===== config.mk =====
export PLATFORM = asap7
export DESIGN_NAME = fc_dma_reader_flat
export DESIGN_NICKNAME = d
export VERILOG_FILES = /design/src/rtl/fc_dma_reader_pkg.sv /design/src/rtl/fc_dma_reader_if.sv /design/src/rtl/fc_dma_reader.sv /design/src/flat_wrapper.sv
export SDC_FILE = /design/constraint.sdc
export NUM_CORES = 1
export LEC_CHECK = 0
export BUFFER_PORTS_ARGS = -buffer_cell BUFx3_ASAP7_75t_R
export CAP_MARGIN = 10
export CORE_ASPECT_RATIO = 0.7
export CORE_MARGIN = 0.75
export CORE_UTILIZATION = 23
export CORNER = BC
export CTS_CLUSTER_DIAMETER = 5
export DETAILED_ROUTE_END_ITERATION = 8
export PLACE_DENSITY_LB_ADDON = 0.15
export REMOVE_ABC_BUFFERS = 1
export SYNTH_ARGS = -nofsm -noshare
export SYNTH_HDL_FRONTEND = slang
export SYNTH_SLANG_ARGS = --single-unit

===== constraint.sdc =====
# times in ps, capacitances in fF
create_clock -name clk -period 420 [get_ports clk]
set_input_delay 21 -clock clk [delete_from_list [all_inputs] [get_ports clk]]
set_output_delay 21 -clock clk [all_outputs]
set_load 2 [all_outputs]

===== src/rtl/fc_dma_reader_pkg.sv =====
// Shared fully-connected stage definitions: DMA reader state encoding,
// default widths, layer sizes and the parameter RAM map.
package fc_dma_reader_pkg;

   typedef enum logic [1:0] {
      IDLE  = 2'd0,
      FETCH = 2'd1,
      DRAIN = 2'd2,
      DONE  = 2'd3
   } fc_dma_state_t;

   localparam int FC_DATA_WIDTH = 16;
   localparam int FC_ADDR_WIDTH = 10;
   localparam int FC_LAYER_SZ   = 7;

   localparam int FC_LAYER1_SIZE = 120;
   localparam int FC_LAYER2_SIZE = 84;
   localparam int FC_LAYER3_SIZE = 10;

   // Biases for all three layers sit back to back at the bottom of the RAM
   localparam logic [FC_ADDR_WIDTH-1:0] FC_BIAS1_BASE  = 10'h000;
   localparam logic [FC_ADDR_WIDTH-1:0] FC_BIAS2_BASE  = 10'h078;
   localparam logic [FC_ADDR_WIDTH-1:0] FC_BIAS3_BASE  = 10'h0CC;
   localparam logic [FC_ADDR_WIDTH-1:0] FC_WEIGHT_BASE = 10'h0D6;

endpackage


===== src/rtl/fc_dma_reader_if.sv =====
// Request, parameter-RAM and output-stream signals of the FC DMA reader.
interface fc_dma_reader_if
   import fc_dma_reader_pkg::*;
#(
   parameter int MEM_ADDRESS_WIDTH = FC_ADDR_WIDTH,
   parameter int LAYER_SZ          = FC_LAYER_SZ,
   parameter int DATA_WIDTH        = FC_DATA_WIDTH
);

   logic                         DMA_read;
   logic [MEM_ADDRESS_WIDTH-1:0] DMA_address;
   logic [LAYER_SZ-1:0]          DMA_count;
   logic                         DMA_ready;
   logic                         busy;

   logic                         mem_rd_en;
   logic [MEM_ADDRESS_WIDTH-1:0] mem_addr;
   logic [DATA_WIDTH-1:0]        mem_rdata;

   logic [DATA_WIDTH-1:0]        out_data;
   logic                         out_valid;
   logic [LAYER_SZ-1:0]          out_index;

   // The controller and RAM together form the master side
   modport master (
      output DMA_read, DMA_address, DMA_count, mem_rdata,
      input  DMA_ready, busy, mem_rd_en, mem_addr, out_data, out_valid, out_index
   );

   modport slave (
      input  DMA_read, DMA_address, DMA_count, mem_rdata,
      output DMA_ready, busy, mem_rd_en, mem_addr, out_data, out_valid, out_index
   );

endinterface


===== src/rtl/fc_dma_reader.sv =====
// DMA read responder for the FC stage: fetches a batch of words from the
// parameter RAM and streams them onto the bus with their batch index.
module fc_dma_reader
   import fc_dma_reader_pkg::*;
#(
   parameter int MEM_ADDRESS_WIDTH = FC_ADDR_WIDTH,
   parameter int LAYER_SZ          = FC_LAYER_SZ,
   parameter int DATA_WIDTH        = FC_DATA_WIDTH
) (
   input  logic           clk,
   input  logic           rst,
   input  logic           clk_en,
   fc_dma_reader_if.slave bus
);

   fc_dma_state_t                state;
   logic [MEM_ADDRESS_WIDTH-1:0] base;
   logic [LAYER_SZ-1:0]          cnt;
   logic [LAYER_SZ-1:0]          k;
   logic                         rd_en_q;
   logic [MEM_ADDRESS_WIDTH-1:0] addr_q;
   logic                         valid_q;
   logic [LAYER_SZ-1:0]          index_q;
   logic                         ready_q;
   logic                         busy_q;
   logic [DATA_WIDTH-1:0]        data_hold;

   // valid/index trail the read strobe by one enabled cycle to line up with RAM data
   always_ff @(posedge clk or posedge rst) begin
      if (rst) begin
         state     <= IDLE;
         base      <= '0;
         cnt       <= '0;
         k         <= '0;
         rd_en_q   <= 1'b0;
         addr_q    <= '0;
         valid_q   <= 1'b0;
         index_q   <= '0;
         ready_q   <= 1'b0;
         busy_q    <= 1'b0;
         data_hold <= '0;
      end else if (clk_en) begin
         valid_q <= rd_en_q;
         if (rd_en_q) begin
            index_q <= k;
         end
         if (valid_q) begin
            data_hold <= bus.mem_rdata;
         end
         case (state)
            IDLE: begin
               ready_q <= 1'b0;
               if (bus.DMA_read) begin
                  base   <= bus.DMA_address;
                  cnt    <= bus.DMA_count;
                  k      <= '0;
                  busy_q <= 1'b1;
                  if (bus.DMA_count != '0) begin
                     state   <= FETCH;
                     rd_en_q <= 1'b1;
                     addr_q  <= bus.DMA_address;
                  end else begin
                     state   <= DONE;
                     ready_q <= 1'b1;
                  end
               end
            end
            FETCH: begin
               if (k == cnt - LAYER_SZ'(1)) begin
                  rd_en_q <= 1'b0;
                  state   <= DRAIN;
               end else begin
                  k      <= k + LAYER_SZ'(1);
                  addr_q <= base + MEM_ADDRESS_WIDTH'(k) + MEM_ADDRESS_WIDTH'(1);
               end
            end
            DRAIN: begin
               state   <= DONE;
               ready_q <= 1'b1;
            end
            DONE: begin
               state   <= IDLE;
               ready_q <= 1'b0;
               busy_q  <= 1'b0;
            end
            default: state <= IDLE;
         endcase
      end
   end

   // A stalled cycle must not clock the RAM, so the strobe is qualified here
   assign bus.mem_rd_en = rd_en_q & clk_en;
   assign bus.mem_addr  = addr_q;
   assign bus.out_valid = valid_q;
   assign bus.out_index = index_q;
   assign bus.out_data  = valid_q ? bus.mem_rdata : data_hold;
   assign bus.DMA_ready = ready_q;
   assign bus.busy      = busy_q;

endmodule


===== src/flat_wrapper.sv =====
// flat-port wrapper written by rule: the top's interface ports become plain ports
module fc_dma_reader_flat import fc_dma_reader_pkg::*;
#(
   parameter int MEM_ADDRESS_WIDTH = FC_ADDR_WIDTH,
   parameter int LAYER_SZ          = FC_LAYER_SZ,
   parameter int DATA_WIDTH        = FC_DATA_WIDTH
)
  (clk, rst, clk_en, bus_DMA_read, bus_DMA_address, bus_DMA_count, bus_mem_rdata, bus_DMA_ready, bus_busy, bus_mem_rd_en, bus_mem_addr, bus_out_data, bus_out_valid, bus_out_index);
  fc_dma_reader_if #(.MEM_ADDRESS_WIDTH(MEM_ADDRESS_WIDTH), .LAYER_SZ(LAYER_SZ), .DATA_WIDTH(DATA_WIDTH)) bus_i ();
  input  logic clk;
  input  logic rst;
  input  logic clk_en;
  input wire logic [$bits(bus_i.DMA_read)-1:0] bus_DMA_read;
  input wire logic [$bits(bus_i.DMA_address)-1:0] bus_DMA_address;
  input wire logic [$bits(bus_i.DMA_count)-1:0] bus_DMA_count;
  input wire logic [$bits(bus_i.mem_rdata)-1:0] bus_mem_rdata;
  output wire logic [$bits(bus_i.DMA_ready)-1:0] bus_DMA_ready;
  output wire logic [$bits(bus_i.busy)-1:0] bus_busy;
  output wire logic [$bits(bus_i.mem_rd_en)-1:0] bus_mem_rd_en;
  output wire logic [$bits(bus_i.mem_addr)-1:0] bus_mem_addr;
  output wire logic [$bits(bus_i.out_data)-1:0] bus_out_data;
  output wire logic [$bits(bus_i.out_valid)-1:0] bus_out_valid;
  output wire logic [$bits(bus_i.out_index)-1:0] bus_out_index;
  assign bus_i.DMA_read = bus_DMA_read;
  assign bus_i.DMA_address = bus_DMA_address;
  assign bus_i.DMA_count = bus_DMA_count;
  assign bus_i.mem_rdata = bus_mem_rdata;
  assign bus_DMA_ready = bus_i.DMA_ready;
  assign bus_busy = bus_i.busy;
  assign bus_mem_rd_en = bus_i.mem_rd_en;
  assign bus_mem_addr = bus_i.mem_addr;
  assign bus_out_data = bus_i.out_data;
  assign bus_out_valid = bus_i.out_valid;
  assign bus_out_index = bus_i.out_index;
  fc_dma_reader #(.MEM_ADDRESS_WIDTH(MEM_ADDRESS_WIDTH), .LAYER_SZ(LAYER_SZ), .DATA_WIDTH(DATA_WIDTH)) u_core (.clk(clk), .rst(rst), .clk_en(clk_en), .bus(bus_i));
endmodule

==> results.json, run 1 <==
{
  "powerDensity_mw_per_mm2": 19200,
  "cts_buffers": 9,
  "slew_headroom_pct": 24.9,
  "grt_usage_pct": 5.26,
  "yosys.area_share.simple_pct": 19.3,
  "switching_share_pct": 35.3,
  "internal_power_uw": 904,
  "final.setup_skew_ps": 2.81,
  "max_freq_mhz": 3580,
  "final_nets": 607,
  "initial_utilization_pct": 23.3,
  "wire_per_inst_um": 1.84,
  "ys_warn_count": 1,
  "final_common_cell": "BUFx3",
  "fillers": 1159,
  "final_cells": 670,
  "synthArstFlopShare_pct": 100,
  "die_y_um": 14.6,
  "wl_m3_um": 548,
  "leakagePower_nw": 38.8,
  "cts_root_buf": "BUFx4",
  "setup_viol": 0,
  "htreeDepth": 3,
  "required_ps": 399,
  "place.gp.congestion": 0.541,
  "dp_hpwl_um": 874,
  "ctsHoldBuffers": 53,
  "pre_cts_slack_ps": 175,
  "hold_viol": 0,
  "drive_gt1_share_pct": 45.6,
  "fin_crit_sh_pct": 66.5,
  "clock_power_share_pct": 15.8,
  "place.port_buffers": 73,
  "seq_power_share_pct": 31.8,
  "fp.coreArea_um2": 242,
  "synthAdderAreaFrac_pct": 1.29,
  "via_per_inst": 6.26,
  "drv_cap": 0,
  "cp_max_fo": 22,
  "hold_class": "primary input to flop",
  "slew_viol_final": 0,
  "ant_nets": 0,
  "clkSlewWorstSetupHoldPaths_ps": 16,
  "clk_latency_ps": 47,
  "most-common-layout-cells": "74 x BUFx3, 64 x NAND2x1, 63 x DFFASRHQNx1, 63 x TIEHIx1, 56 x OA21x2",
  "r2r_cells": 5,
  "synth_comb_area_leader": "compound AO/OA/AOI/OAI gates",
  "cts_setup_buffers": 0,
  "grt_pass1_vias": 3925,
  "synth_compound_area_share_pct": 25.6,
  "worst_slack_ps": 141,
  "finalWirelength_um": 1230,
  "end_kind": "output pin",
  "cts_tree": "done",
  "status": "finished, final reports clean",
  "rsz0062_at_grt": "false",
  "synth_cell_types": 39,
  "grt_max_degree": 64,
  "dr_wl_m4_um": 65,
  "avgSynthCellArea_um2": 0.144,
  "min_period_ps": 279,
  "pin_count": 74,
  "combinationalPowerShare_pct": 52.4,
  "first_pass_iters": 3,
  "ys_ff_latch": 63,
  "synth_cells": 392,
  "route.layer.m2.wl_um": 581,
  "num_vias": 4193,
  "dp.cells": 601,
  "worstHoldPathCells": 3,
  "ir_drop_mv": 4.13,
  "synth-xor-area-share_pct": 5.44,
  "cp_data_arrival_time_ps": 258,
  "drc": 0,
  "cts.sinks": 63,
  "antennaDiodeCount": 0,
  "row_count": 48,
  "crit_type": "flop to output pin",
  "crit_path_start_kind": "flop",
  "die_w_um": 20.2,
  "ctsResizeCount": 0,
  "ys.flop_type": "DFFASRHQNx1",
  "grt_pass1_wl_um": 1950,
  "drt_iter0_markers": 92,
  "worst_slew_pin_slew_ps": 240,
  "overflow": 0,
  "netlist_area_um2": 56.5,
  "fin_setup_tns_ps": 0,
  "die_area_um2": 296,
  "clockBufferDepth": 2,
  "area_growth_syn_to_layout_pct": 28.7,
  "yosysSeqAreaShare_pct": 42.3,
  "switchingPower_uw": 494
}
[cell type report]
cell class	instances	area [µm²]	area share, %
clock buffer	16	2.23	3.07
inverter	35	1.56	2.15
multi-input combinational	270	29.1	40.1
sequential	63	23.9	32.8
tap	96	2.80	3.85
tie	63	2.76	3.79
timing repair buffer	127	10.3	14.2
[worst max-delay path: stages, from the launching register on]
cell	delay (ps)
DFFASRHQNx1	48
INVx1	66
BUFx3	47
NAND2x1	17
OAI21x1	12
BUFx3	16
[cells by family (layout without fill, tap and decap cells)]
kind of cell    after synthesis  count (layout)
compound gates              128             128
simple gates                118             118
flops                        63              63
buf+inv                      58             178
xor+xnor                     19              19
fa+ha+maj                     5               5
other cells                   1              63
[per-layer routing]
layer	GRT usage (%)	part of all wire, %
M7	0	0
M6	0	0
M5	1.36	3.1
M4	2.00	5.3
M3	9.23	44
M2	13.3	47
[synth_stat cells (all sizes together) (4+ instances only)]
library cell	n	area, µm²
AND2	13	1.14
AND3	5	0.437
AND4	4	0.408
AO21	21	1.84
AOI21	7	0.816
BUF	23	1.90
DFFASRHQN	63	23.9
INV	35	1.55
MAJ	4	0.525
NAND2	65	5.74
NOR2	6	0.583
OA21	56	5.72
OA211	5	0.583
OA22	6	0.875
OAI21	20	2.33
OR2	6	0.525
OR3	13	1.14
XNOR2	10	1.62
XOR2	9	1.46
[final timing paths]
check,end,slack (ps),start
worst min register to register,u_core.bus.mem_addr[9]$_DFFE_PP0P_,39,u_core.bus.mem_addr[9]$_DFFE_PP0P_
worst max register to register,u_core.bus.mem_addr[1]$_DFFE_PP0P_,171,u_core.k[5]$_DFFE_PP0P_
worst min-delay path,u_core.data_hold[14]$_DFFE_PP0P_,2,bus_mem_rdata[14]
max in group asynchronous,u_core.bus.mem_addr[3]$_DFFE_PP0P_,354,rst
min in group asynchronous,u_core.data_hold[1]$_DFFE_PP0P_,13,rst
worst max-delay path,bus_out_data[12],141,u_core.bus.out_valid$_DFFE_PP0P_
[state kept, by name (all words and copies together), names as in the netlist]
name / cells
u_core.k: 7
u_core.rd_en_q: 1
u_core.bus.mem_addr: 10
u_core.bus.busy: 1
u_core.base: 10
u_core.data_hold: 16
u_core.state: 2
u_core.cnt: 7
u_core.bus.DMA_ready: 1
u_core.bus.out_index: 7
u_core.bus.out_valid: 1
[through the flow]
step	power (mW)	hold slack (ps)	cell area, µm²	utilization, %
after CTS	1.41	0.713	72.7	30.0
after detailed placement	1.18	37.3	66.6	27.5
after floorplan	1.03	21.9	57.3	-
after global routing	1.45	0.220	72.7	30.0
final	1.40	2.28	72.7	30.0
after global placement	1.18	37.3	66.6	27.5
[power by group through the flow]
stage / clock network [mW] / logic, mW / registers (mW)
after detailed placement: 0 / 0.726 / 0.451
after global placement: 0 / 0.725 / 0.450
after CTS: 0.225 / 0.739 / 0.446
after floorplan: 0 / 0.597 / 0.434
after global routing: 0.233 / 0.767 / 0.453
final: 0.221 / 0.733 / 0.445
(Power assumes the default switching activity.)
==> run 2, diff against run 1 <==
ABC_AREA = 1   (was not set)
clock period = 252 ps   (was 420 ps; I/O delays follow)
==> run 2 against run 1 <==
Routed wire length rose by 11%. Count of clock-buffer cells in the layout decreased by 6. Clock skew increased by 0.10 ps. First-iteration DRC count shrank 47%. Clock power up 26%. Non-clock buffer count grew 47. Setup slack worse by 130 ps. Global-route usage rose by 0.14 points. Cell count grew 20%. Design area grew 13%. Via count grew 9.3%. Critical endpoint is now u_core.k[5]$_DFFE_PP0P_.
==> results.json, run 2 <==
{
  "synthAdderAreaFrac_pct": 0.955,
  "via_per_inst": 5.71,
  "worst_hold_startpoint": "bus_DMA_address[7]",
  "pin_count": 74,
  "fp.coreArea_um2": 266,
  "cts_buffers": 9,
  "yosys.area_share.simple_pct": 27.3,
  "ys_ff_latch": 63,
  "row_count": 50,
  "grt_max_degree": 36,
  "end_kind": "flop",
  "synth_cells": 475,
  "place.port_buffers": 73,
  "die_area_um2": 325,
  "cp_max_fo": 7,
  "multi_input_area_um2": 32.9,
  "slew_headroom_pct": 63.2,
  "rsz0062_at_grt": "false",
  "cts_root_buf": "BUFx4",
  "antennaDiodeCount": 0,
  "synthArstFlopShare_pct": 100,
  "cts_tree": "done",
  "status": "finished, final reports clean",
  "drt_iter0_markers": 49,
  "synth_top_area_cell": "DFFASRHQNx1",
  "overflow": 0,
  "cp_data_arrival_time_ps": 276,
  "die_w_um": 21.2,
  "setup_viol": 0,
  "top_register": "u_core.data_hold",
  "htreeDepth": 3,
  "final_nets": 735,
  "grt_pass1_wl_um": 2200,
  "most-common-layout-cells": "97 x BUFx3, 86 x NOR2x1, 73 x BUFx2",
  "power_mw": 1.40,
  "ff_latch_area_um2": 23.9,
  "slew_viol_final": 0,
  "area_growth_syn_to_layout_pct": 30.9,
  "grt_usage_pct": 5.40,
  "r2r_cells": 12,
  "place.gp.congestion": 0.516,
  "largest_reg_flops": 16,
  "dp_hpwl_um": 1020,
  "first_pass_iters": 2,
  "critPathLaunch": "u_core.cnt[1]$_DFFE_PP0P_",
  "final_common_cell": "BUFx3",
  "synth_cell_types": 35,
  "drc": 0,
  "avgSynthCellArea_um2": 0.132,
  "route.layer.m2.wl_um": 649,
  "whs_ps": 3.85,
  "drv_cap": 0,
  "netlist_area_um2": 62.6,
  "hold_class": "primary input to flop",
  "die_y_um": 15.3,
  "num_vias": 4583,
  "initial_utilization_pct": 23.5,
  "powerDensity_mw_per_mm2": 17100,
  "wl_m3_um": 619,
  "clk_latency_ps": 48,
  "fin_crit_sh_pct": 96.3,
  "crit_type": "flop to flop",
  "synth.most_common_cell": "NOR2x1",
  "crit_path_start_kind": "flop",
  "synth-xor-area-share_pct": 5.66,
  "rrSetupSlack_ps": 9,
  "clkSlewWorstSetupHoldPaths_ps": 17,
  "yosysSeqAreaShare_pct": 38.1,
  "ys_warn_count": 1,
  "dr_wl_m4_um": 65,
  "ys.flop_type": "DFFASRHQNx1",
  "fillers": 1290,
  "finalWirelength_um": 1370,
  "min_period_ps": 243,
  "grt_pass1_vias": 4473,
  "r2r-end": "u_core.k[5]$_DFFE_PP0P_",
  "clockBufferDepth": 2,
  "cts.sinks": 63,
  "synth_comb_area_leader": "simple AND/OR/NAND/NOR gates",
  "yosysTopAreaCellShare_pct": 38.1,
  "worstHoldPathCells": 6,
  "hold_viol": 0,
  "worst_slew_pin_slew_ps": 118,
  "synth_compound_area_share_pct": 18.6,
  "max_freq_mhz": 4120,
  "required_ps": 285,
  "ys_top_cells_by_area": "DFFASRHQNx1 38%, NOR2x1 12%, AO21x1 9.9%, NAND2x2 6.1%, OAI21x1 5.8%",
  "fin_util_pct": 30.8,
  "synthTopCellsByCount": "86 x NOR2x1, 73 x INVx1, 71 x AO21x1, 63 x DFFASRHQNx1, 31 x OAI21x1",
  "drive_gt1_share_pct": 36.6,
  "leakagePower_nw": 46.4,
  "r2r-start": "u_core.cnt[1]$_DFFE_PP0P_",
  "ant_nets": 0,
  "wire_per_inst_um": 1.71,
  "hold_end": "u_core.bus.mem_addr[7]$_DFFE_PP0P_",
  "ir_drop_mv": 3.50,
  "final.setup_skew_ps": 2.91
}
[run 2: cell type report]
cell class,count,area share [%]
multi-input cells,310,40.2
flip-flops and latches,63,29.2
inverters,76,4.15
well taps,100,3.56
tie cells,63,3.36
clock inverters,6,0.641
clock buffers,10,1.33
repair buffers,174,17.6
[run 2: worst max path at each step]
stage / slack (ps) / cells past startpoint / endpoint
finish: 9 / 12 / u_core.k[5]$_DFFE_PP0P_
global route: 0.8 / 11 / u_core.k[5]$_DFFE_PP0P_
CTS: 2 / 11 / u_core.bus.mem_addr[0]$_DFFE_PP0P_
detailed placement: 4 / 11 / u_core.bus.mem_addr[0]$_DFFE_PP0P_
global placement: 6 / 10 / u_core.bus.mem_addr[0]$_DFFE_PP0P_
floorplan: -55 / 8 / u_core.bus.mem_addr[0]$_DFFE_PP0P_
[run 2: layer usage]
metal | up-vias | track usage [%] | part of all wire (%)
M7 | - | 0 | 0
M6 | 0 | 0 | 0
M5 | 0 | 1.40 | 2.8
M4 | 65 | 1.69 | 4.7
M3 | 131 | 10.1 | 45
M2 | 2541 | 13.2 | 47
M1 | 1846 | - | -
[run 2: kinds of logic (layout without fill, tap and decap cells)]
group	after synthesis	in the layout
buffers and inverters	101	266
AOI/OAI and AO/OA	117	117
DFF	63	63
xor gates and xnor gates	22	22
other	1	63
adders and majority gates	4	4
and+or+nand+nor	167	167
[run 2: per-stage QoR]
step | setup TNS [ps] | instance area [µm²] | cells | setup slack, ps
global placement | 0 | 74.2 | 705 | 5.71
detailed placement | 0 | 74.2 | 705 | 3.55
CTS | 0 | 81.2 | 794 | 1.62
floorplan | -551 | 62.9 | 512 | -55.1
finish | 0 | 81.9 | 802 | 9.23
global route | 0 | 81.9 | 802 | 0.764
[run 2: repair_timing]
item	4_1_cts	5_1_grt
hold buffers	73	0
gates resized for setup	0	1
hold endpoints to repair	74	0
setup endpoints to repair	0	10
setup buffers	0	8
[run 2: power by group]
group          leakage (nW)  internal [mW]  switching [mW]  total [mW]
combinational          37.8          0.331           0.369       0.700
sequential             7.35          0.384          0.0388       0.423
clock                  1.23          0.118           0.161       0.279
total                  46.4          0.833           0.569        1.40
[run 2: critical path: stages, from the launching register on]
cell and delay (ps):
DFFASRHQNx1 50, BUFx3 23, XOR2x2 27, NAND2x1 7
NAND2x1 11, OAI21x1 10, NOR2x1 15, NAND3x2 11
BUFx3 17, NOR3x2 13, BUFx6f 19, OAI21x1 11
NAND2x2 12
==> run 3, diff against run 2 <==
ABC_AREA = not set   (was 1)
CORE_UTILIZATION = 50   (was 23)
==> run 3 against run 2 <==
Count of clock-buffer cells in the layout grew 4. Register-to-register slack improved by 9 ps. First-iteration DRC count grew 61%. Routed wire length fell by 19%. Flip-flop and latch count did not move. Worst hold slack worse by 1.8 ps. Power rose by 62%. Via count shrank 8.2%. Clock power is 2% higher. Critical endpoint is now u_core.bus.mem_addr[0]$_DFFE_PP0P_. Largest cell class unchanged. Largest power group unchanged. Highest routed layer unchanged.
==> results.json, run 3 (synthesized netlist as in run 1, its figures left out) <==
{
  "status": "finished, final reports clean",
  "grt_usage_pct": 9.79,
  "die_y_um": 10.4,
  "cpPeakStageDelay_ps": 62,
  "ctsHoldBuffers": 56,
  "r2r-start": "u_core.k[0]$_DFFE_PP0P_",
  "setup_viol": 0,
  "die_area_um2": 148,
  "required_ps": 284,
  "path_cells": "INVx1 > AND4x1 > OA31x2 > AO31x2 > BUFx6f > OA21x2",
  "power_mw": 2.27,
  "drive_gt1_share_pct": 46.8,
  "cts_setup_buffers": 0,
  "whs_ps": 2.09,
  "dp_hpwl_um": 800,
  "ant_nets": 0,
  "wl_m3_um": 519,
  "worst_slew_pin_slew_ps": 115,
  "max_freq_mhz": 4280,
  "cp_data_arrival_time_ps": 266,
  "clkSlewWorstSetupHoldPaths_ps": 15,
  "initial_utilization_pct": 51.5,
  "multi_input_area_um2": 29.1,
  "slew_viol_final": 0,
  "cts_buffers": 9,
  "htreeDepth": 3,
  "largest_reg_flops": 16,
  "grt_max_degree": 38,
  "top_register": "u_core.data_hold",
  "drt_iter0_markers": 79,
  "fin_crit_sh_pct": 92.8,
  "hold_viol": 0,
  "dr_wl_m4_um": 81,
  "most-common-layout-cells": "84 x BUFx3, 64 x NAND2x1, 63 x DFFASRHQNx1, 63 x TIEHIx1, 58 x BUFx2",
  "antennaDiodeCount": 0,
  "end_kind": "flop",
  "ff_latch_area_um2": 23.9,
  "area_growth_syn_to_layout_pct": 28.4,
  "leakagePower_nw": 39.8,
  "cts.sinks": 63,
  "grt_pass1_vias": 4080,
  "finalWirelength_um": 1110,
  "rsz0062_at_grt": "false",
  "powerDensity_mw_per_mm2": 31200,
  "crit_type": "flop to flop",
  "drc": 0,
  "wire_per_inst_um": 1.71,
  "cts_tree": "done",
  "worst_slack_ps": 18.2,
  "via_per_inst": 6.46,
  "min_period_ps": 234,
  "num_vias": 4207,
  "final_common_cell": "BUFx3",
  "fin_setup_tns_ps": 0,
  "crit_path_start_kind": "flop",
  "slew_headroom_pct": 64.0,
  "cp_slowest_cell": "DFFASRHQNx1",
  "first_pass_iters": 4,
  "cp_max_fo": 13,
  "grt_pass1_wl_um": 1850,
  "pin_count": 74,
  "row_count": 32,
  "place.gp.congestion": 0.555,
  "ctsResizeCount": 0,
  "clk_latency_ps": 46,
  "cts_root_buf": "BUFx4",
  "hold_class": "primary input to asynchronous set/reset pin",
  "ir_drop_mv": 7.68,
  "critPathLaunch": "u_core.k[0]$_DFFE_PP0P_",
  "fp.coreArea_um2": 110,
  "drv_cap": 0,
  "place.port_buffers": 73,
  "route.layer.m2.wl_um": 462,
  "final_nets": 622,
  "overflow": 0,
  "pre_cts_slack_ps": 24.2,
  "final.setup_skew_ps": 2.52,
  "die_w_um": 14.2,
  "clockBufferDepth": 2,
  "fillers": 598
}
run 3: worst paths after layout:
path	endpoint	slack [ps]	cells past startpoint
max	u_core.bus.mem_addr[0]$_DFFE_PP0P_	18	6
min	u_core.bus.out_index[0]$_DFFE_PP0P_	2	3
max reg2reg	u_core.bus.mem_addr[0]$_DFFE_PP0P_	18	6
min reg2reg	u_core.bus.mem_addr[7]$_DFFE_PP0P_	39	1
max in group asynchronous	u_core.k[2]$_DFFE_PP0P_	181	4
min in group clk	u_core.data_hold[14]$_DFFE_PP0P_	3	3
run 3: final cells by class:
class	instances	share of cell area, %
clock buffer	14	2.27
inverter	35	2.15
multi-input combinational	270	40.2
sequential	63	32.9
tap	64	2.57
tie	63	3.80
timing repair buffer	142	16.2
run 3: report_power, final:
part / switching [mW] / leakage [nW] / total (mW) / internal (mW)
clock: 0.127 / 1.30 / 0.284 / 0.157
sequential: 0.160 / 7.59 / 0.720 / 0.560
combinational: 0.527 / 30.9 / 1.26 / 0.734
total: 0.814 / 39.8 / 2.27 / 1.45
run 3: routing by layer:
metal  share of wire (%)  vias up  GRT usage [%]
M1                     -     1630              -
M2                    42     2302           23.4
M3                    47      218           18.7
M4                   7.3       57           2.80
M5                   4.2        0           3.27
M6                     0        0              0
M7                     0        -              0
run 3: stage by stage:
stage	instance area [µm²]	std cells	utilization, %
2_1_floorplan	57.3	431	-
5_1_grt	72.6	651	66.2
4_1_cts	72.6	651	66.2
3_5_place_dp	66.8	581	61.0
3_3_place_gp	66.8	581	61.0
6_report	72.6	651	66.2
run 3: critical path: cells and delay by family (launching register included):
family	cells	cell delay, ps
AND/OR/NAND/NOR	1	29
AO/OA/AOI/OAI	3	75
flip-flops	1	62
buffers and inverters	2	51
